The PDK used here is ASAP7 with modified .lib files: the timing, capacitance and power values were changed, while the .lef, .gds and wire RC files are unchanged. All results below are for the modified .lib, and differ from what the original PDK gives.

## src/rtl/pi_tx_scheduler.sv

```systemverilog
// rtl/pi_tx_scheduler.sv - round-robin scheduler feeding the shared SPI-to-Pi sender
// Grants one producer per frame, converts its sample to sign-magnitude and paces start.
module pi_tx_scheduler #(
  parameter int N_CH        = 4,
  parameter int SCLK_DIV    = 64,
  parameter int HOLD_SCLKS  = 2,
  parameter int FRAME_SCLKS = 16
) (
  input  logic                 clk,
  input  logic                 reset,
  input  logic                 enable,
  input  logic [N_CH-1:0]      req,
  input  logic [11*N_CH-1:0]   sample_in,
  output logic [N_CH-1:0]      ack,
  output logic [10:0]          voltage,
  output logic                 start,
  output logic                 busy,
  output logic [2:0]           ch_sel,
  output logic                 sat
);

  localparam int CW = $clog2(FRAME_SCLKS * SCLK_DIV + 1);
  localparam logic [CW-1:0] HOLD_LAST = CW'(HOLD_SCLKS * SCLK_DIV - 1);
  // One cycle shorter than the remaining frame: the IDLE grant cycle closes the period.
  localparam logic [CW-1:0] WAIT_LAST = CW'((FRAME_SCLKS - HOLD_SCLKS) * SCLK_DIV - 2);

  typedef enum logic [1:0] {IDLE, START_HI, WAIT} state_t;

  state_t            state, state_next;
  logic [CW-1:0]     count, count_next;
  logic [2:0]        ptr;
  logic              grant;

  logic [2*N_CH-1:0] req_dbl;
  logic [N_CH-1:0]   req_rot;
  logic              grant_found;
  logic [3:0]        grant_off, grant_sum, ptr_sum;
  logic [2:0]        grant_idx, ptr_next;
  logic [10:0]       sel_sample, neg_sample, conv_val;
  logic              conv_sat;

  // Rotate requests so bit 0 is the pointer channel; the lowest set bit wins.
  always_comb begin
    req_dbl     = {req, req};
    req_rot     = N_CH'(req_dbl >> ptr);
    grant_found = 1'b0;
    grant_off   = '0;
    for (int k = 0; k < N_CH; k++) begin
      if (!grant_found && req_rot[k]) begin
        grant_found = 1'b1;
        grant_off   = 4'(k);
      end
    end
    grant_sum = {1'b0, ptr} + grant_off;
    if (grant_sum >= 4'(N_CH)) grant_sum = grant_sum - 4'(N_CH);
    grant_idx = grant_sum[2:0];
    ptr_sum   = {1'b0, grant_idx} + 4'd1;
    if (ptr_sum == 4'(N_CH)) ptr_sum = '0;
    ptr_next  = ptr_sum[2:0];
  end

  always_comb begin
    sel_sample = '0;
    for (int i = 0; i < N_CH; i++) begin
      if (grant_idx == 3'(i)) sel_sample = sample_in[11*i +: 11];
    end
    neg_sample = -sel_sample;
    conv_sat   = (sel_sample == 11'h400);
    if (!sel_sample[10])  conv_val = {1'b0, sel_sample[9:0]};
    else if (conv_sat)    conv_val = 11'h7FF;
    else                  conv_val = {1'b1, neg_sample[9:0]};
  end

  always_ff @(posedge clk or posedge reset) begin
    if (reset) begin
      state <= IDLE;
      count <= '0;
    end else begin
      state <= state_next;
      count <= count_next;
    end
  end

  always_comb begin
    state_next = state;
    count_next = count;
    grant      = 1'b0;
    case (state)
      IDLE: begin
        if (enable && grant_found) begin
          grant      = 1'b1;
          state_next = START_HI;
          count_next = '0;
        end
      end
      START_HI: begin
        if (count == HOLD_LAST) begin
          state_next = WAIT;
          count_next = '0;
        end else begin
          count_next = count + 1'b1;
        end
      end
      WAIT: begin
        if (count == WAIT_LAST) begin
          state_next = IDLE;
          count_next = '0;
        end else begin
          count_next = count + 1'b1;
        end
      end
      default: state_next = IDLE;
    endcase
  end

  // Outputs are registered from the next-state decode so start/busy align with the state.
  always_ff @(posedge clk or posedge reset) begin
    if (reset) begin
      ack     <= '0;
      voltage <= '0;
      start   <= 1'b0;
      busy    <= 1'b0;
      ch_sel  <= '0;
      sat     <= 1'b0;
      ptr     <= '0;
    end else begin
      ack   <= '0;
      sat   <= 1'b0;
      start <= (state_next == START_HI);
      busy  <= (state_next != IDLE);
      if (grant) begin
        voltage <= conv_val;
        ack     <= N_CH'(1) << grant_idx;
        ch_sel  <= grant_idx;
        ptr     <= ptr_next;
        sat     <= conv_sat;
      end
    end
  end

endmodule

```

## config.mk

```make
export PLATFORM = asap7
export DESIGN_NAME = pi_tx_scheduler
export DESIGN_NICKNAME = d
export VERILOG_FILES = /design/src/rtl/pi_tx_scheduler.sv
export SDC_FILE = /design/constraint.sdc
export NUM_CORES = 1
export LEC_CHECK = 0
export BUFFER_PORTS_ARGS = -buffer_cell BUFx2_ASAP7_75t_R
export CAP_MARGIN = 20
export CORE_MARGIN = 2
export CORE_UTILIZATION = 33
export CORNER = TC
export CTS_CLUSTER_DIAMETER = 15
export DETAILED_ROUTE_END_ITERATION = 7
export PLACE_DENSITY = 0.59
export RECOVER_POWER = 50
export SYNTH_ARGS = -nofsm -noshare
export SYNTH_HDL_FRONTEND = slang
export SYNTH_SLANG_ARGS = --single-unit
export TC_NLDM_LIB_FILES = /design/modified/asap7sc7p5t_AO_RVT_TT_nldm_211120.lib /design/modified/asap7sc7p5t_INVBUF_RVT_TT_nldm_220122.lib /design/modified/asap7sc7p5t_OA_RVT_TT_nldm_211120.lib /design/modified/asap7sc7p5t_SIMPLE_RVT_TT_nldm_211120.lib /design/modified/asap7sc7p5t_SEQ_RVT_TT_nldm_220123.lib
```

## constraint.sdc

```tcl
# times in ps, capacitances in fF
create_clock -name clk -period 565 [get_ports clk]
set_input_delay 56.5 -clock clk [delete_from_list [all_inputs] [get_ports clk]]
set_output_delay 56.5 -clock clk [all_outputs]
set_load 5 [all_outputs]
```

## asap7_excerpts/config.mk

```make
# From asap7/config.mk (excerpt)
# The design's config.mk overrides what is set with ?=.
export DONT_USE_CELLS          = *x1p*_ASAP7* *xp*_ASAP7*
export DONT_USE_CELLS          += SDF* ICG*
export IO_PLACER_H             ?= M4
export IO_PLACER_V             ?= M5
export MIN_ROUTING_LAYER       ?= M2
export MIN_CLK_ROUTING_LAYER   ?= M4
export MAX_ROUTING_LAYER       ?= M7
```

## asap7_excerpts/tech.lef

```lef
# From asap7/lef/asap7_tech_1x_201209.lef (excerpt)
LAYER M2
  TYPE ROUTING ;
  DIRECTION HORIZONTAL ;
  WIDTH 0.018 ;
  PITCH 0.045 0.036 ;
END M2
LAYER M3
  TYPE ROUTING ;
  DIRECTION VERTICAL ;
  PITCH 0.036 ;
  WIDTH 0.018 ;
END M3
LAYER M4
  TYPE ROUTING ;
  DIRECTION HORIZONTAL ;
  PITCH 0.048 ;
  WIDTH 0.024 ;
END M4
LAYER M5
  TYPE ROUTING ;
  DIRECTION VERTICAL ;
  PITCH 0.048 ;
  WIDTH 0.024 ;
END M5
LAYER M6
  TYPE ROUTING ;
  DIRECTION HORIZONTAL ;
  PITCH 0.064 ;
  WIDTH 0.032 ;
END M6
LAYER M7
  TYPE ROUTING ;
  DIRECTION VERTICAL ;
  PITCH 0.064 ;
  WIDTH 0.032 ;
  TYPE ROUTING ;
  DIRECTION VERTICAL ;
END M7
# From asap7/lef/asap7sc7p5t_28_R_1x_220121a.lef (excerpt)
SITE asap7sc7p5t
  CLASS CORE ;
  SIZE 0.054 BY 0.270 ;
END asap7sc7p5t
```

## asap7_excerpts/setRC.tcl

```tcl
# From asap7/setRC.tcl (excerpt)
# Resistance in kohm and capacitance in fF, per um of wire. Final timing uses extracted values instead.
set_layer_rc -layer M2 -resistance 4.62311E-02 -capacitance 1.84542E-01
set_layer_rc -layer M3 -resistance 3.63251E-02 -capacitance 1.53955E-01
set_layer_rc -layer M4 -resistance 2.03083E-02 -capacitance 1.89434E-01
set_layer_rc -layer M5 -resistance 1.93005E-02 -capacitance 1.71593E-01
set_layer_rc -layer M6 -resistance 1.18619E-02 -capacitance 1.76146E-01
set_layer_rc -layer M7 -resistance 1.25311E-02 -capacitance 1.47030E-01
set_wire_rc -signal -resistance 3.23151E-02 -capacitance 1.73323E-01
set_wire_rc -clock -resistance 5.13971E-02 -capacitance 1.44549E-01
```

## asap7_excerpts/modified/cells.lib

```liberty
/* modified .lib (not the original values) */
/* An excerpt, not the whole library; the values are the modified ones that the flow read. Cells:
   for some kinds of gate, the type with the most instances after synthesis of run 1. It also covers
   part of the worst setup path after layout of run 1. Delay tables are given for some arcs of that
   path, cut to the rows and columns near its slews and loads. Where several tables fit an arc's
   edges, the slowest sets its delay; tables that set no delay on this path are left out. The other
   tables are samples, cut to their first index points. All files have the units and conditions of
   the first. Other cells, attributes and tables are omitted. */
/* /design/modified/asap7sc7p5t_AO_RVT_TT_nldm_211120.lib (modified) */
library (asap7sc7p5t_AO_RVT_TT_nldm_211120) {
  delay_model : table_lookup;
  capacitive_load_unit (1,ff);
  leakage_power_unit : "1pW";
  time_unit : "1ps";
  voltage_unit : "1V";
  nom_voltage : 0.7;
  lu_table_template (delay_template_7x7_x1) {
    variable_1 : input_net_transition;
    variable_2 : total_output_net_capacitance;
  }
  power_lut_template (power_template_7x7_x1) {
    variable_1 : input_transition_time;
    variable_2 : total_output_net_capacitance;
  }
  cell (AO21x1_ASAP7_75t_R) {
    area : 0.08748;
    leakage_power () {
      value : 146.813;
    }
    pin (Y) {
      direction : output;
      function : "(A1 * A2) + (B)";
      internal_power () {
        related_pin : "B";
        when : "(!A1 * !A2)";
        rise_power (power_template_7x7_x1) {
          index_1 ("5, 10, 20");
          index_2 ("0.72, 1.44, 2.88");
          values ( \
            "0.0889434, 0.0925109, 0.0954316", \
            "0.0852826, 0.0886486, 0.0916766", \
            "0.0816957, 0.0845325, 0.0883538" \
          );
        }
      }
    }
    pin (A1) {
      direction : input;
      capacitance : 0.656109;
    }
    pin (A2) {
      direction : input;
      capacitance : 0.672624;
    }
    pin (B) {
      direction : input;
      capacitance : 0.67347;
    }
  }
  cell (AOI211x1_ASAP7_75t_R) {
    area : 0.17496;
    pin (Y) {
      direction : output;
      function : "(!A1 * !B * !C) + (!A2 * !B * !C)";
      timing () {
        related_pin : "C";
        timing_sense : negative_unate;
        timing_type : combinational;
        when : "(!A1 * A2 * !B)";
        cell_rise (delay_template_7x7_x1) {
          index_1 ("5, 10, 20");
          index_2 ("2.88, 5.76, 11.52");
          values ( \
            "14.1779, 23.7054, 42.6873", \
            "14.9671, 24.5011, 43.4864", \
            "16.5637, 26.135, 45.1477" \
          );
        }
      }
    }
    pin (A1) {
      direction : input;
      capacitance : 0.969195;
    }
    pin (A2) {
      direction : input;
      capacitance : 1.06797;
    }
    pin (B) {
      direction : input;
      capacitance : 1.03919;
    }
    pin (C) {
      direction : input;
      capacitance : 1.13774;
    }
  }
}
/* /design/modified/asap7sc7p5t_INVBUF_RVT_TT_nldm_220122.lib (modified) */
library (asap7sc7p5t_INVBUF_RVT_TT_nldm_211120) {
  lu_table_template (delay_template_7x7_x1) {
    variable_1 : input_net_transition;
    variable_2 : total_output_net_capacitance;
  }
  cell (BUFx6f_ASAP7_75t_R) {
    area : 0.1458;
    leakage_power () {
      value : 454.292;
    }
    pin (Y) {
      direction : output;
      function : "A";
      timing () {
        related_pin : "A";
        timing_sense : positive_unate;
        timing_type : combinational;
        cell_rise (delay_template_7x7_x1) {
          index_1 ("5, 10");
          index_2 ("2.88, 5.76");
          values ( \
            "13.5138, 15.7416", \
            "15.1063, 17.3295" \
          );
        }
      }
    }
    pin (A) {
      direction : input;
      capacitance : 1.5517;
    }
  }
  cell (INVx1_ASAP7_75t_R) {
    area : 0.04374;
    leakage_power () {
      value : 87.4815;
    }
    pin (Y) {
      direction : output;
      function : "!A";
      timing () {
        related_pin : "A";
        timing_sense : negative_unate;
        timing_type : combinational;
        cell_rise (delay_template_7x7_x1) {
          index_1 ("5, 10");
          index_2 ("0.72, 1.44");
          values ( \
            "4.48965, 6.39681", \
            "5.65458, 7.55034" \
          );
        }
      }
    }
    pin (A) {
      direction : input;
      capacitance : 0.68812;
    }
  }
}
/* /design/modified/asap7sc7p5t_OA_RVT_TT_nldm_211120.lib (modified) */
library (asap7sc7p5t_OA_RVT_TT_nldm_211120) {
  lu_table_template (delay_template_7x7_x1) {
    variable_1 : input_net_transition;
    variable_2 : total_output_net_capacitance;
  }
  cell (OA21x2_ASAP7_75t_R) {
    area : 0.10206;
    leakage_power () {
      value : 199.161;
    }
    pin (Y) {
      direction : output;
      function : "(A1 * B) + (A2 * B)";
      timing () {
        related_pin : "A1";
        timing_sense : positive_unate;
        timing_type : combinational;
        cell_fall (delay_template_7x7_x1) {
          index_1 ("5, 10, 20");
          index_2 ("5.76, 11.52, 23.04");
          values ( \
            "33.0815, 43.1277, 62.1637", \
            "34.3381, 44.4101, 63.4601", \
            "36.8611, 46.9376, 66.0017" \
          );
        }
      }
    }
    pin (A1) {
      direction : input;
      capacitance : 0.759917;
    }
    pin (A2) {
      direction : input;
      capacitance : 0.801301;
    }
    pin (B) {
      direction : input;
      capacitance : 0.784536;
    }
  }
}
/* /design/modified/asap7sc7p5t_SIMPLE_RVT_TT_nldm_211120.lib (modified) */
library (asap7sc7p5t_SIMPLE_RVT_TT_nldm_211120) {
  lu_table_template (delay_template_7x7_x1) {
    variable_1 : input_net_transition;
    variable_2 : total_output_net_capacitance;
  }
  power_lut_template (power_template_7x7_x1) {
    variable_1 : input_transition_time;
    variable_2 : total_output_net_capacitance;
  }
  cell (AND3x1_ASAP7_75t_R) {
    area : 0.08748;
    leakage_power () {
      value : 101.768;
    }
    pin (Y) {
      direction : output;
      function : "(A * B * C)";
    }
    pin (A) {
      direction : input;
      capacitance : 0.654628;
    }
    pin (B) {
      direction : input;
      capacitance : 0.613847;
    }
    pin (C) {
      direction : input;
      capacitance : 0.613042;
    }
  }
  cell (AND4x2_ASAP7_75t_R) {
    area : 0.11664;
    pin (Y) {
      direction : output;
      function : "(A * B * C * D)";
      timing () {
        related_pin : "B";
        timing_sense : positive_unate;
        timing_type : combinational;
        cell_rise (delay_template_7x7_x1) {
          index_1 ("40, 80, 160");
          index_2 ("1.44, 2.88, 5.76, 11.52");
          values ( \
            "34.7172, 38.5941, 44.833, 55.5154", \
            "40.8964, 44.8569, 51.2897, 62.116", \
            "50.0623, 54.1343, 60.7123, 71.6596" \
          );
        }
      }
    }
    pin (A) {
      direction : input;
      capacitance : 0.659453;
    }
    pin (B) {
      direction : input;
      capacitance : 0.611782;
    }
    pin (C) {
      direction : input;
      capacitance : 0.609038;
    }
    pin (D) {
      direction : input;
      capacitance : 0.628056;
    }
  }
  cell (NAND2x1_ASAP7_75t_R) {
    area : 0.08748;
    leakage_power () {
      value : 151.451;
    }
    pin (Y) {
      direction : output;
      function : "(!A) + (!B)";
      internal_power () {
        related_pin : "B";
        rise_power (power_template_7x7_x1) {
          index_1 ("5, 10, 20");
          index_2 ("0.72, 1.44");
          values ( \
            "0.158994, 0.165319", \
            "0.152739, 0.157694", \
            "0.146551, 0.150322" \
          );
        }
      }
    }
    pin (A) {
      direction : input;
      capacitance : 1.46547;
    }
    pin (B) {
      direction : input;
      capacitance : 1.46569;
    }
  }
  cell (NAND2x2_ASAP7_75t_R) {
    area : 0.1458;
    pin (Y) {
      direction : output;
      function : "(!A) + (!B)";
      timing () {
        related_pin : "B";
        timing_sense : negative_unate;
        timing_type : combinational;
        cell_fall (delay_template_7x7_x1) {
          index_1 ("10, 20, 40");
          index_2 ("2.88, 5.76, 11.52");
          values ( \
            "8.89882, 12.4798, 19.5163", \
            "11.2834, 15.199, 22.1685", \
            "14.5064, 19.8373, 27.9885" \
          );
        }
      }
    }
    pin (A) {
      direction : input;
      capacitance : 2.84463;
    }
    pin (B) {
      direction : input;
      capacitance : 3.01849;
    }
  }
  cell (NOR3x1_ASAP7_75t_R) {
    area : 0.16038;
    leakage_power () {
      value : 103.991;
    }
    pin (Y) {
      direction : output;
      function : "(!A * !B * !C)";
      timing () {
        related_pin : "A";
        timing_sense : negative_unate;
        timing_type : combinational;
        cell_rise (delay_template_7x7_x1) {
          index_1 ("5, 10, 20");
          index_2 ("0.72, 1.44");
          values ( \
            "7.23905, 9.59937", \
            "8.30298, 10.7288", \
            "10.1965, 12.9861" \
          );
        }
      }
    }
    pin (A) {
      direction : input;
      capacitance : 1.65796;
    }
    pin (B) {
      direction : input;
      capacitance : 1.61054;
    }
    pin (C) {
      direction : input;
      capacitance : 1.55635;
    }
  }
  cell (OR3x1_ASAP7_75t_R) {
    area : 0.08748;
    leakage_power () {
      value : 135.338;
    }
    pin (Y) {
      direction : output;
      function : "(A) + (B) + (C)";
      timing () {
        related_pin : "A";
        timing_sense : positive_unate;
        timing_type : combinational;
        cell_rise (delay_template_7x7_x1) {
          index_1 ("5, 10, 20");
          index_2 ("0.72, 1.44, 2.88");
          values ( \
            "10.7768, 13.2556, 17.9664", \
            "12.1341, 14.6083, 19.3264", \
            "14.4629, 16.943, 21.6664" \
          );
        }
      }
    }
    pin (A) {
      direction : input;
      capacitance : 0.632915;
    }
    pin (B) {
      direction : input;
      capacitance : 0.591776;
    }
    pin (C) {
      direction : input;
      capacitance : 0.592082;
    }
  }
  cell (TIEHIx1_ASAP7_75t_R) {
    area : 0.04374;
    leakage_power () {
      value : 1.58707;
    }
    pin (H) {
      direction : output;
      function : "1";
    }
  }
  cell (XNOR2x2_ASAP7_75t_R) {
    area : 0.16038;
    leakage_power () {
      value : 316.96;
    }
    pin (Y) {
      direction : output;
      function : "(A * B) + (!A * !B)";
      timing () {
        related_pin : "A";
        timing_sense : positive_unate;
        timing_type : combinational;
        when : "B";
        cell_rise (delay_template_7x7_x1) {
          index_1 ("5, 10, 20");
          index_2 ("1.44, 2.88, 5.76");
          values ( \
            "16.0878, 18.8028, 23.4654", \
            "16.936, 19.6507, 24.3142", \
            "18.5876, 21.2933, 25.9394" \
          );
        }
      }
    }
    pin (A) {
      direction : input;
      capacitance : 1.30336;
    }
    pin (B) {
      direction : input;
      capacitance : 1.26007;
    }
  }
}
/* /design/modified/asap7sc7p5t_SEQ_RVT_TT_nldm_220123.lib (modified) */
library (asap7sc7p5t_SEQ_RVT_TT_nldm_220123) {
  lu_table_template (delay_template_7x7) {
    variable_1 : input_net_transition;
    variable_2 : total_output_net_capacitance;
  }
  power_lut_template (passive_power_template_7x1) {
    variable_1 : input_transition_time;
  }
  cell (DFFASRHQNx1_ASAP7_75t_R) {
    area : 0.37908;
    leakage_power () {
      value : 317.411;
    }
    pin (QN) {
      direction : output;
      function : "IQN";
      timing () {
        related_pin : "CLK";
        timing_sense : non_unate;
        timing_type : rising_edge;
        cell_fall (delay_template_7x7) {
          index_1 ("20, 40, 80");
          index_2 ("5.76, 11.52, 23.04");
          values ( \
            "93.4541, 117.021, 159.285", \
            "99.6362, 123.22, 165.451", \
            "108.601, 132.189, 174.431" \
          );
        }
      }
    }
    pin (CLK) {
      direction : input;
      capacitance : 0.462899;
      internal_power () {
        when : "(!D * !RESETN * !SETN * !QN)";
        rise_power (passive_power_template_7x1) {
          index_1 ("5, 10");
          values ( \
            "0.173559, 0.17167" \
          );
        }
      }
    }
    pin (D) {
      direction : input;
      capacitance : 0.561679;
    }
    pin (RESETN) {
      direction : input;
      capacitance : 0.73979;
    }
    pin (SETN) {
      direction : input;
      capacitance : 1.07945;
    }
    ff (IQN,IQNN) {
      clear : "!SETN";
      clocked_on : "CLK";
      next_state : "!D";
      preset : "!RESETN";
    }
  }
}
```

# results with the modified .lib
Word level (Yosys, flattened, before mapping)
Index checks and enable logic that the tools add are counted.

Register bits: 37. Output and inout bits: 21.

Add/sub/neg operators: 5. Order comparisons: 1. Equality and inequality tests: 11. Shift operators: 2. Muxes and demuxes: 27. Reduce and logical (&&, ||, !) cells: 12.

Operators by type and width (number): 11-bit 2-to-1 mux (8); 11-bit case mux with 3 select lines (1); 4-bit 2-to-1 mux (3); 11-bit by 1-bit adder with 11-bit output (second input constant) (1); 11-bit by 10-bit equality test with 1-bit output (second input constant) (1); 11-bit equality test (second input constant) (1); 11-bit by 7-bit equality test with 1-bit output (second input constant) (1); 10-bit 2-to-1 mux (1); 10-bit negator (1); 1-bit 2-to-1 mux (8); 8-bit by 3-bit >> shifter with 4-bit output (1); 3-bit by 2-bit equality test with 1-bit output (second input constant) (2); 2-bit 2-to-1 mux (3); 3-bit 2-to-1 mux (2); 2-bit case mux with 3 select lines (1); 3-bit by 1-bit adder with 4-bit output (second input constant) (1); 3-bit by 4-bit adder with 4-bit output (1); 2-bit by 1-bit equality test with 1-bit output (second input constant) (2); 4-bit by 3-bit equality test with 1-bit output (second input constant) (1); 4-bit by 3-bit >= comparator with 1-bit output (second input constant) (1); 1-bit logical AND (4); 1-bit by 3-bit << shifter with 4-bit output (first input constant) (1); 3-bit by 1-bit equality test with 1-bit output (second input constant) (1); 1-bit zero test (3); 8 further kinds (8).

Longest topological paths before layout
Gate-level depths: netlist of run 1.

Depth after elaboration: 22. Depth in mapped cells: 13. Mapped depth without buffers: 9.

Least setup slack after synthesis of run 1
No wires, ideal clock.

Path type: flip-flop to flip-flop. Start point: reg ptr[0]. End point: reg voltage[1]. Setup time: 24.0 ps. Data arrival time: 330.2 ps. Data required time: 541.0 ps. Path slack: 210.8 ps. Stages on the path, launching flop included: 11. Path buffers: 2. Clock period less this slack: 354.2 ps. Cells stage by stage: DFFASRHQNx1 OA211x2 BUFx6f AO222x2 AO221x1 AOI211x1 AND4x2 NAND2x2 OA21x2 BUFx6f AOI22x1.

Word-level cells in the longest chain between the ends: 22. Elaborated cells between the ends (all ways): 33.

RTL lines: from (decl) (RTL line 31) `logic [2:0] ptr;`; from (signal assigned) (RTL line 135) `ptr <= ptr_next;`; 8-bit by 3-bit >> shifter with 4-bit output (RTL line 45) `req_rot = N_CH'(req_dbl >> ptr);`; 1-bit 2-to-1 mux (RTL line 49) `if (!grant_found && req_rot[k]) begin`; 1-bit zero test (RTL line 49); 1-bit logical AND (RTL line 49); 1-bit 2-to-1 mux (RTL line 49); 1-bit zero test (RTL line 49); 1-bit logical AND (RTL line 49); 1-bit 2-to-1 mux (RTL line 49); [... 3 more ...]; 3-bit by 4-bit adder with 4-bit output (RTL line 54) `grant_sum = {1'b0, ptr} + grant_off;`; 4-bit by 3-bit >= comparator with 1-bit output / 3-bit subtractor (equally long branches) (RTL line 55) `if (grant_sum >= 4'(N_CH)) grant_sum = grant_sum - 4'(N_CH);`; 3-bit 2-to-1 mux (RTL line 55); 3-bit zero test (RTL line 65) `if (grant_idx == 3'(i)) sel_sample = sample_in[11*i +: 11];`; 11-bit 2-to-1 mux (4 in series) (RTL line 65); 10-bit negator / 11-bit equality test (equally long branches) (RTL line 67, 68); 10-bit 2-to-1 mux (RTL line 70) `else if (conv_sat) conv_val = 11'h7FF;`; 11-bit 2-to-1 mux (RTL line 69) `if (!sel_sample[10]) conv_val = {1'b0, sel_sample[9:0]};`; to (signal assigned) (RTL line 132) `voltage <= conv_val;`; to (decl) (RTL line 15) `output logic [10:0] voltage,`.

Parallel ways exist; a longest one is shown, timed or not. A chain may end at the register's enable or synchronous reset.

Worst setup path in the final report of run 1
Start point: reg ptr[1]. End point: reg voltage[7].

Same word-level chain as after synthesis.

Use of the excerpt's cells after synthesis of run 1
Instances and area: INVx1 (number 35, area of all instances 1.531 sq um); DFFASRHQNx1 (number 34, area of all instances 12.889 sq um); AO21x1 (number 25, area of all instances 2.187 sq um); NAND2x1 (number 22, area of all instances 1.925 sq um); OR3x1 (number 17, area of all instances 1.487 sq um); OA21x2 (number 14, area of all instances 1.429 sq um); AND3x1 (number 12, area of all instances 1.050 sq um); BUFx6f (number 9, area of all instances 1.312 sq um); AOI211x1 (number 8, area of all instances 1.400 sq um); XNOR2x2 (number 8, area of all instances 1.283 sq um); NOR3x1 (number 3, area of all instances 0.481 sq um); AND4x2 (number 2, area of all instances 0.233 sq um); NAND2x2 (number 1, area of all instances 0.146 sq um); TIEHIx1 (number 1, area of all instances 0.044 sq um); other types (26) (number 102, area of all instances 12.072 sq um); total (number 293, area of all instances 39.468 sq um).

Worst setup path after layout of run 1, arc by arc
Extracted parasitics: loads include the wires, and delays are computed at the effective capacitance, not at the whole load.

Path type: flip-flop to flip-flop. Launch clock arrival: 52.5 ps.

Arcs: DFFASRHQNx1 (pins CLK -> QN, edges rise -> fall, wire delay to the input 0.0 ps, slew at the input 21.6 ps, output load 13.36 fF, cell delay 122.5 ps); OA211x2 (pins C -> Y, edges fall -> fall, wire delay to the input 3.2 ps, slew at the input 120.9 ps, output load 8.12 fF, cell delay 90.3 ps); AO222x2 (pins C1 -> Y, edges fall -> fall, wire delay to the input 1.8 ps, slew at the input 42.6 ps, output load 0.73 fF, cell delay 27.5 ps); AO221x2 (pins C -> Y, edges fall -> fall, wire delay to the input 0.1 ps, slew at the input 7.7 ps, output load 1.18 fF, cell delay 20.4 ps); AOI211x1 (pins C -> Y, edges fall -> rise, wire delay to the input 0.1 ps, slew at the input 7.7 ps, output load 4.08 fF, cell delay 18.1 ps); AND4x2 (pins B -> Y, edges rise -> rise, wire delay to the input 1.0 ps, slew at the input 40.9 ps, output load 3.91 fF, cell delay 40.7 ps); NAND2x2 (pins B -> Y, edges rise -> fall, wire delay to the input 0.5 ps, slew at the input 23.6 ps, output load 3.20 fF, cell delay 12.3 ps); OA21x2 (pins A1 -> Y, edges fall -> fall, wire delay to the input 0.2 ps, slew at the input 14.4 ps, output load 10.45 fF, cell delay 43.1 ps); AOI22x1 (pins B1 -> Y, edges fall -> rise, wire delay to the input 1.3 ps, slew at the input 43.9 ps, output load 0.71 fF, cell delay 12.1 ps).

Data arrival time: 447.8 ps. Data required time: 596.7 ps. Path slack: 148.9 ps.

# results with the modified .lib
==> results of run 1 <==
-- where the power goes --
part	total (uW)	internal (uW)	switching [uW]	leakage, uW
sequential	84.1	60.6	23.5	0.00635
combinational	248	102	146	0.0318
clock	42.4	15.6	26.9	0.00110
-- sequential cells by signal, indices dropped and copies added (netlist names) --
register / cells
state: 1
voltage: 11
ack: 4
count: 11
ch_sel: 2
start: 1
busy: 1
sat: 1
ptr: 2
-- logic make-up (layout without fill, tap and decap cells) --
group           Yosys count  count (layout)  share of synthesized area
compound gates          103             103                     0.3214
xor+xnor                 10              10                    0.04064
buf+inv                  54             114                    0.09309
flops                    34              34                     0.3266
other cells               2              35                   0.002216
simple gates             90              90                     0.2161
-- per-stage QoR --
| step | util | cell area [um2] | setup WS (ps) | cells |
|---|---|---|---|---|
| final | 0.4110 | 46.98 | 148.9 | 464 |
| after global routing | 0.4110 | 46.98 | 135.3 | 464 |
| after CTS | 0.4110 | 46.98 | 153.9 | 464 |
| after detailed placement | 0.4045 | 46.23 | 152.4 | 456 |
| after global placement | 0.4045 | 46.23 | 155.0 | 456 |
| after floorplan | - | 40.91 | 210.8 | 326 |
-- routing by layer --
layer / vias up / track usage
M2: 1714 / 0.1108
M1: 1207 / -
M5: 0 / 0.02204
M4: 48 / 0.01547
M3: 183 / 0.09384
M6: 0 / 0
M7: - / 0
-- final timing paths --
path | end | start | slack, ps | cells after the start
max in group asynchronous | state[1]$_DFF_PP0_ | reset | 489 | 2
max reg2reg | voltage[7]$_DFFE_PP0P_ | ptr[1]$_DFFE_PP0P_ | 149 | 8
min reg2reg | voltage[3]$_DFFE_PP0P_ | voltage[3]$_DFFE_PP0P_ | 57 | 1
min | voltage[9]$_DFFE_PP0P_ | sample_in[30] | 30 | 4
min in group asynchronous | count[5]$_DFFE_PP0P_ | reset | 38 | 2
max | voltage[7]$_DFFE_PP0P_ | ptr[1]$_DFFE_PP0P_ | 149 | 8
-- cell usage after synthesis (all sizes together) --
master	n	area, um2
AO222	7	1.225
OR3	17	1.487
XNOR2	8	1.283
OAI21	7	0.8165
TIELO	1	0.04374
TIEHI	1	0.04374
AOI21	7	0.8165
NOR2	3	0.2624
DFFASRHQN	34	12.89
OA21	14	1.429
AND5	1	0.1166
AND4	4	0.4374
AOI211	8	1.400
OA31	1	0.2187
OAI22	1	0.1458
NAND2	23	2.070
AND3	14	1.254
AOI22	9	1.312
OR2	12	1.196
BUF	19	2.143
AO32	11	1.283
XOR2	2	0.3208
OA211	4	0.4666
AO21	25	2.187
AND2	11	1.021
AO221	9	1.385
OR4	2	0.2041
INV	35	1.531
NOR3	3	0.4811
-- critical path, stage by stage, from the launching register on --
cell,delay [ps]
DFFASRHQNx1,123
OA211x2,90
AO222x2,27
AO221x2,20
AOI211x1,18
AND4x2,41
NAND2x2,12
OA21x2,43
AOI22x1,12
-- final cells by class --
| cell class | instances | area (um2) | area share |
|---|---|---|---|
| Tap cell | 78 | 2.274 | 0.04842 |
| Clock buffer | 5 | 0.5103 | 0.01086 |
| Inverter | 35 | 1.531 | 0.03259 |
| Sequential cell | 34 | 12.89 | 0.2744 |
| Multi-Input combinational cell | 203 | 22.82 | 0.4857 |
| Clock inverter | 3 | 0.2333 | 0.004966 |
| Timing Repair Buffer | 71 | 5.190 | 0.1105 |
| Tie cell | 35 | 1.531 | 0.03259 |
==> summary.md, run 1 <==
| Metric | Value |
|---|---|
| Total Neg Setup Slack | 0 ps |
| Min Hold Slack | 30.06 ps |
| Iter 0 DRT Violations | 138 |
| Fillers | 606 |
| Max Freq | 2403 MHz |
| Core Rows | 39 |
| CTS Buffer Depth | 2 |
| Syn avg cell area | 0.1347 um2 |
| Post-route DRC | 0 |
| M2 Wirelength | 350 um |
| Crit path time final | 416.1 ps |
| Unrepaired setup endpoints after global routing | false |
| Clock Latency Late Sink | 53 ps |
| CTS resizes | 0 |
| Final hold vios | 0 |
| # IOs | 72 |
| Port Buf Inserts | 70 |
| Synth Register Bits | 34 |
| Starting Density | 0.3453 |
| First-pass GRT wire length | 1479 um |
| CP Data Arrival Time | 448 ps |
| WL M4 | 79 um |
| Total Routing Usage GR | 0.04950 |
| Commonest non-fill, non-tap cell in the layout | BUFx2 |
| WL final | 929 um |
| Syn-to-layout area delta | 19.03% |
| Critical path type | flop to flop |
| Maxcap violations | 0 |
| Worst VDD drop | 3.342 mV |
| Hold-fix buffers, CTS | 0 |
| Detail Route Antenna Nets | 0 |
| Clock Skew | 3.405 ps |
| Number of H-tree levels | 2 |
| CP Data Required Time | 597 ps |
| Gr ovfl total | 0 |
| Syn Std Cell Area | 39.47 um2 |
| Post-CTS Setup Bufs | 0 |
| Yosys cell types | 40 |
| Overall die width | 14.94 um |
| Num CTS Buffers | 5 |
| Antenna diodes | 0 |
| Die height | 14.94 um |
| M3 WL | 438 um |
| Largest net degree at the start of global routing | 35 |
| Status | completed |
| Worst slew pin tran | 199.9 ps |
| Clock Sinks | 34 |
| Setup crit end kind | flop |
| Power per cell area | 7976 nW/um2 |
| Die area | 223.1 um2 |
| Leakage | 0.03930 uW |
| Max_slew headroom | 0.3754 |
| Top sig layer | M5 |
| Tcrit/Tclk final | 0.7365 |
| Final setup fails | 0 |
| Placeable Area | 114.3 um2 |
| 1st-pass router iterations | 4 |
| CTS tree | built |
| Via/cell ratio | 6.793 |
| Clk slew on worst S/H paths | 22 ps |
| Max FO, Critical Path | 13 |
| Sequential share of the synthesized area | 0.3266 |
| Layout cell share with drive strength beyond 1 | 0.3834 |
| Critical path launch point type | flop |
| Avg WL per Cell | 2.002 um |
| Synth Instances | 293 |
| Design Power | 374.7 uW |
| Commonest non-fill, non-tap cells in the layout | 70 x BUFx2, 35 x INVx1, 34 x DFFASRHQNx1, 34 x TIEHIx1, 25 x AO21x1 |
| Vias in the first global route | 2,861 |
| HPWL after DPL | 754.3 um |
| Final net count | 436 |
| Via count | 3,152 |
| Min-delay worst type | input pin to flop |
| Routability cong. | 0.5310 |
| Warnings, synthesis | 1 |
| CTS root buf | BUFx4 |
| Max Slew Vio Count | 0 |
Note: power is estimated with default switching activity, not from simulation.
==> run 2, diff against run 1 <==
- PLACE_DENSITY: 0.59 -> 0.61
- clock period: 565 -> 340 ps (I/O delays scaled with it)
# results with the modified .lib
==> run 2 against run 1 <==
Sequential share of layout area decreased by 1.5 points; power increased by 77%; via count increased by 5.1%; highest routed layer unchanged; hold slack got worse by 20 ps; largest power group unchanged.
==> summary.md, run 2 (synthesis gave the netlist of run 1 again) <==
| Metric | Value |
|---|---|
| Status | completed |
| Max Freq | 2991 MHz (+24%) |
| Max_slew headroom | 0.3787 (+0.003249) |
| WL final | 972 um (+4.6%) |
| Vias in the first global route | 3,067 (+7.2%) |
| Design Power | 662.7 uW (+77%) |
| CTS tree | built |
| Tcrit/Tclk final | 0.9834 (+0.2469) |
| Worst VDD drop | 4.851 mV (+45%) |
| Crit-path max cell delay | 64 ps (-59 ps) |
| Final setup fails | 0 (unchanged) |
| Gr ovfl total | 0 (unchanged) |
| First-pass GRT wire length | 1537 um (+3.9%) |
| CTS root buf | BUFx4 |
| CP Data Arrival Time | 367 ps (-81 ps) |
| Commonest non-fill, non-tap cell in the layout | BUFx2 |
| Antenna diodes | 0 (unchanged) |
| CP Data Required Time | 373 ps (-224 ps) |
| Critical path type | flop to flop |
| Commonest non-fill, non-tap cells in the layout | 70 x BUFx2, 35 x INVx1, 34 x DFFASRHQNx1, 34 x TIEHIx1, 29 x BUFx3 |
| Placed Cells | 484 (+6.1%) |
| Num CTS Buffers | 5 (unchanged) |
| Total Routing Usage GR | 0.05211 (+0.002602) |
| Clock Latency Late Sink | 52 ps (about the same) |
| Setup crit end kind | flop |
| Via/cell ratio | 6.718 (-1.1%) |
| Critical path launch point type | flop |
| Max FO, Critical Path | 8 (-5) |
| Reg2reg setup slack | 6 ps (-143 ps) |
| Port Buf Inserts | 70 (unchanged) |
| Leakage | 0.04356 uW (+11%) |
| Iter 0 DRT Violations | 172 (+25%) |
| # IOs | 72 (unchanged) |
| Final net count | 466 (+6.9%) |
| Biggest regs | count x11, voltage x11, ack x4 |
| Post-route DRC | 0 (unchanged) |
| Final hold vios | 0 (unchanged) |
| Max Slew Vio Count | 0 (unchanged) |
| Maxcap violations | 0 (unchanged) |
| 1st-pass router iterations | 4 (unchanged) |
| Overall die width | 14.94 um (unchanged) |
| Routability cong. | 0.5285 (-0.47%) |
| Die area | 223.1 um2 (unchanged) |
| Min-delay worst type | input pin to flop |
| Clock Skew | 3.623 ps (+0.2184 ps) |
| Crit path cell chain | BUFx3 -> OA211x2 -> AO222x2 -> AO221x2 -> AOI211x1 -> AND4x2 -> NAND2x2 -> OA21x2 -> AOI22x1 |
| R2R Path Start | ptr[0]$_DFFE_PP0P_ |
| Largest net degree at the start of global routing | 35 (unchanged) |
| Unrepaired setup endpoints after global routing | true |
| Avg WL per Cell | 1.972 um (-1.5%) |
| Placeable Area | 114.3 um2 (unchanged) |
| Via count | 3,312 (+5.1%) |
| Power per cell area | 13,350 nW/um2 (+67%) |
| CTS Buffer Depth | 2 (unchanged) |
| Die height | 14.94 um (unchanged) |
| Layout cell share with drive strength beyond 1 | 0.4313 (+0.04791) |
| Worst path buffer plus inverter count | 1 (+1) |
| Crit path time final | 334.4 ps (-81.77 ps) |
| CP max-delay cell | DFFASRHQNx1 |
| Syn-to-layout area delta | 25.75% |
| Critical Path Source | ptr[0]$_DFFE_PP0P_ |
| Hold-fix buffers, CTS | 0 (unchanged) |
| HPWL after DPL | 798.8 um (+5.9%) |
| Number of H-tree levels | 2 (unchanged) |
| Clk slew on worst S/H paths | 18 ps (-3 ps) |
| Core Rows | 39 (unchanged) |
| Detail Route Antenna Nets | 0 (unchanged) |
| Hold_sp | sample_in[30] |
| Top delay family on crit path | compound AO/OA/AOI/OAI gates |
| Clock Sinks | 34 (unchanged) |
| Fin cells | 493 (+6.3%) |
| Worst slew pin tran | 198.8 ps (-1.040 ps) |
| Starting Density | 0.3453 (unchanged) |
-- run 2: cell count changes in the layout (fill, tap and decap cells not counted), sizes merged --
cell	delta
INV	-1
BUF	+30
-- run 2: final timing paths --
kind,end,cells after the start
max,voltage[2]$_DFFE_PP0P_,9
min,voltage[9]$_DFFE_PP0P_,4
max reg2reg,voltage[2]$_DFFE_PP0P_,9
min reg2reg,voltage[1]$_DFFE_PP0P_,1
max in group asynchronous,count[1]$_DFFE_PP0P_,2
min in group asynchronous,voltage[3]$_DFFE_PP0P_,2
-- run 2: area by class of cell --
class | instances | area, um2
Timing Repair Buffer | 101 | 7.932
Fill cell | 622 | 64.66
Tie cell | 35 | 1.531
Multi-Input combinational cell | 203 | 22.85
Clock inverter | 2 | 0.1166
Inverter | 35 | 1.531
Sequential cell | 34 | 12.89
Clock buffer | 5 | 0.5103
Tap cell | 78 | 2.274
-- run 2: worst min-delay path: cells and delay by family --
kind / cells / cell delay (ps)
compound gates: 3 / 28
buf+inv: 1 / 15
-- run 2: power by group --
group          total [uW]  switching (uW)  internal [uW]
Sequential            131            30.5            101
Combinational         468             263            205
Clock                63.6            40.0           23.5
Total                 663             333            329
-- run 2: repair_timing --
item / in CTS / in global routing
setup buffers: 0 / 2
endpoints found under the setup margin: 0 / 8
resized for setup: 0 / 2
-- run 2: stage by stage --
stage / cell area, um2 / util / worst slack (ps) / hold slack (ps) / setup TNS (ps)
3_5_place_dp: 48.80 / 0.4270 / 3.144 / 57.62 / 0
4_1_cts: 49.43 / 0.4325 / 4.130 / 9.150 / 0
3_3_place_gp: 48.80 / 0.4270 / 9.000 / 57.61 / 0
2_1_floorplan: 40.91 / - / -14.24 / 48.20 / -113.7
6_report: 49.63 / 0.4342 / 5.628 / 10.43 / 0
5_1_grt: 49.63 / 0.4342 / -1.813 / 10.29 / -8.245
-- run 2: metal layers --
metal / global-route usage / part of all wire / vias to the layer above / wire length [um]
M6: 0 / 0 / 0 / 0
M4: 0.02955 / 0.13 / 40 / 128
M5: 0.01724 / 0.041 / 0 / 40
M7: 0 / 0 / - / 0
M1: - / - / 1266 / -
M2: 0.1140 / 0.37 / 1786 / 358
M3: 0.09529 / 0.46 / 220 / 445
==> run 3, diff against run 2 <==
- CORE_MARGIN: 2 -> 1
# results with the modified .lib
==> run 3 against run 2 <==
Maximum frequency fell by 1.2%; power rose by 1.8%; die area fell by 25%.
==> summary.md, run 3 (synthesis gave the netlist of run 1 again) <==
| Metric | Value |
|---|---|
| Syn-to-layout area delta | 26.75% |
| Tcrit/Tclk final | 0.9959 (+0.01243) |
| Gr ovfl total | 0 (unchanged) |
| WL final | 893 um (-8.1%) |
| M3 WL | 437 um (-1.8%) |
| Post-route DRC | 0 (unchanged) |
| Number of H-tree levels | 2 (unchanged) |
| Top delay family on crit path | compound AO/OA/AOI/OAI gates |
| Overall die width | 12.94 um (-13%) |
| WL M4 | 95 um (-26%) |
| Total internal power | 337.9 uW (+2.6%) |
| Num CTS Buffers | 5 (unchanged) |
| Crit path time final | 338.6 ps (+4.225 ps) |
| Clk slew on worst S/H paths | 20 ps (+2 ps) |
| CP Data Arrival Time | 371 ps (+4 ps) |
| Vias in the first global route | 3,150 (+2.7%) |
| Clock power share | 0.106 (+0.010) |
| Port Buf Inserts | 70 (unchanged) |
| Setup crit end kind | flop |
| Crit path cell chain | BUFx3 -> OA211x2 -> AO222x2 -> AO221x1 -> AOI211x1 -> AND4x2 -> NAND2x2 -> OA21x2 -> AOI22x1 |
| Switching share of power | 0.4992 (-0.003705) |
| Seq pwr share | 0.195 (-0.003) |
| Core Rows | 40 (+2.6%) |
| Final hold vios | 0 (unchanged) |
| Critical path launch point type | flop |
| Via count | 3,260 (-1.6%) |
| Grt M4 use | 0.02273 (-0.006822) |
| Clock Skew | 2.717 ps (-0.9062 ps) |
| Detail Route Antenna Nets | 0 (unchanged) |
| Die area | 167.3 um2 (-25%) |
| Final net count | 469 (+0.64%) |
| Unrepaired setup endpoints after global routing | true |
| M2 Wirelength | 327 um (-8.7%) |
| Clock Latency Late Sink | 51 ps (about the same) |
| Commonest non-fill, non-tap cell in the layout | BUFx2 |
| Max FO, Critical Path | 8 (unchanged) |
| Max Freq | 2953 MHz (-1.2%) |
| Layout cell share with drive strength beyond 1 | 0.4344 (+0.003042) |
| Worst path buffer plus inverter count | 1 (unchanged) |
| Iter 0 DRT Violations | 93 (-46%) |
| CP max-delay cell | DFFASRHQNx1 |
| Status | completed |
| Worst slew pin tran | 194.2 ps (-4.580 ps) |
| Crit-path max cell delay | 63 ps (about the same) |
| Clock Sinks | 34 (unchanged) |
| CTS tree | built |
| Die height | 12.94 um (-13%) |
| Critical path type | flop to flop |
| M3 layer usage reported by global route | 0.1335 (+0.03818) |
| HPWL after DPL | 721.3 um (-9.7%) |
| Total Neg Setup Slack | 0 ps (unchanged) |
| Antenna diodes | 0 (unchanged) |
| Maxcap violations | 0 (unchanged) |
| CP Data Required Time | 372 ps (about the same) |
| GR Layer Usage M2 | 0.1437 (+0.02967) |
| Max Slew Vio Count | 0 (unchanged) |
| Min-delay worst type | input pin to flop |
| CTS root buf | BUFx4 |
| # IOs | 72 (unchanged) |
| Design Power | 674.8 uW (+1.8%) |
| Comb power frac | 0.699 (-0.007) |
| Via/cell ratio | 6.533 (-2.8%) |
| 1st-pass router iterations | 4 (unchanged) |
| Starting Density | 0.3350 (-0.01030) |
| Largest net degree at the start of global routing | 35 (unchanged) |
| Final core occ | 0.4246 (-0.009610) |
| Sw Pwr | 336.9 uW (+1.1%) |
| Routability cong. | 0.5212 (-1.4%) |
| Power per cell area | 13,490 nW/um2 (+1.0%) |
| First-pass GRT wire length | 1440 um (-6.3%) |
| Biggest regs | count x11, voltage x11, ack x4 |
| Max_slew headroom | 0.3930 (+0.01431) |
| Layer with the highest usage | M2 |
| Commonest non-fill, non-tap cells in the layout | 70 x BUFx2, 35 x INVx1, 34 x DFFASRHQNx1, 34 x TIEHIx1, 33 x BUFx3 |
| Fillers | 644 (+3.5%) |
| Total Routing Usage GR | 0.06477 (+0.01266) |
| CTS Buffer Depth | 2 (unchanged) |
| Placeable Area | 117.8 um2 (+3.1%) |
| Reg2reg setup slack | 1 ps (-4 ps) |
| Worst VDD drop | 5.382 mV (+11%) |
| Avg WL per Cell | 1.790 um (-9.2%) |
| Leakage | 0.04403 uW (+1.1%) |
| Final setup fails | 0 (unchanged) |
run 3: layout make-up:
| class | count | area, um2 | share of cell area |
|---|---|---|---|
| timing repair buffer | 104 | 8.136 | 0.1626 |
| clock inverter | 2 | 0.1458 | 0.002915 |
| inverter | 35 | 1.531 | 0.03060 |
| clock buffer | 6 | 0.6269 | 0.01253 |
| sequential | 34 | 12.89 | 0.2577 |
| tap | 80 | 2.333 | 0.04663 |
| tie | 35 | 1.531 | 0.03060 |
| multi-input combinational | 203 | 22.83 | 0.4564 |
run 3: per-stage QoR:
stage                     hold WS, ps  cells  setup WS (ps)  instance area [um2]
after floorplan                 48.20    326         -14.24                40.91
after global placement          57.66    488          7.392                48.97
after detailed placement        57.09    488          2.693                48.97
after CTS                       9.407    496        0.07874                49.75
after global routing            10.00    499         -4.911                50.02
final                           9.693    499          1.403                50.02
run 3: worst register-to-register path, delay by kind of cell (launching register included):
family,cells,stage delay [ps]
buffers and inverters,1,29
and+or+nand+nor,2,51
AOI/OAI and AO/OA,6,177
DFF,1,63
run 3: path summary, 6_finish.rpt:
path,start,to,depth (start not counted)
hold / removal,sample_in[30],voltage[9]$_DFFE_PP0P_,4
setup / recovery,ptr[0]$_DFFE_PP0P_,voltage[0]$_DFFE_PP0P_,9
setup reg to reg,ptr[0]$_DFFE_PP0P_,voltage[0]$_DFFE_PP0P_,9
min in group asynchronous,reset,voltage[2]$_DFFE_PP0P_,2
max in group asynchronous,reset,ack[3]$_DFF_PP0_,2
hold reg to reg,voltage[1]$_DFFE_PP0P_,voltage[1]$_DFFE_PP0P_,1
run 3: timing repair:
action / CTS / global route
hold buffers: 0 / 0
endpoints found under the setup margin: 0 / 8
resized for setup: 0 / 1
setup buffers: 0 / 3
hold endpoints to repair: 0 / 0
run 3: power groups by stage:
stage,logic [uW],clock network [uW],registers (uW)
6_report,472,71.7,131
5_1_grt,493,76.5,135
4_1_cts,466,73.7,132
2_1_floorplan,365,0,135
3_3_place_gp,462,0,134
3_5_place_dp,465,0,134
run 3: per-layer routing:
metal / share of wire / vias to the layer above
M6: 0 / 0
M3: 0.49 / 208
M1: - / 1273
M2: 0.37 / 1738
M7: 0 / -
M4: 0.11 / 41
M5: 0.036 / 0
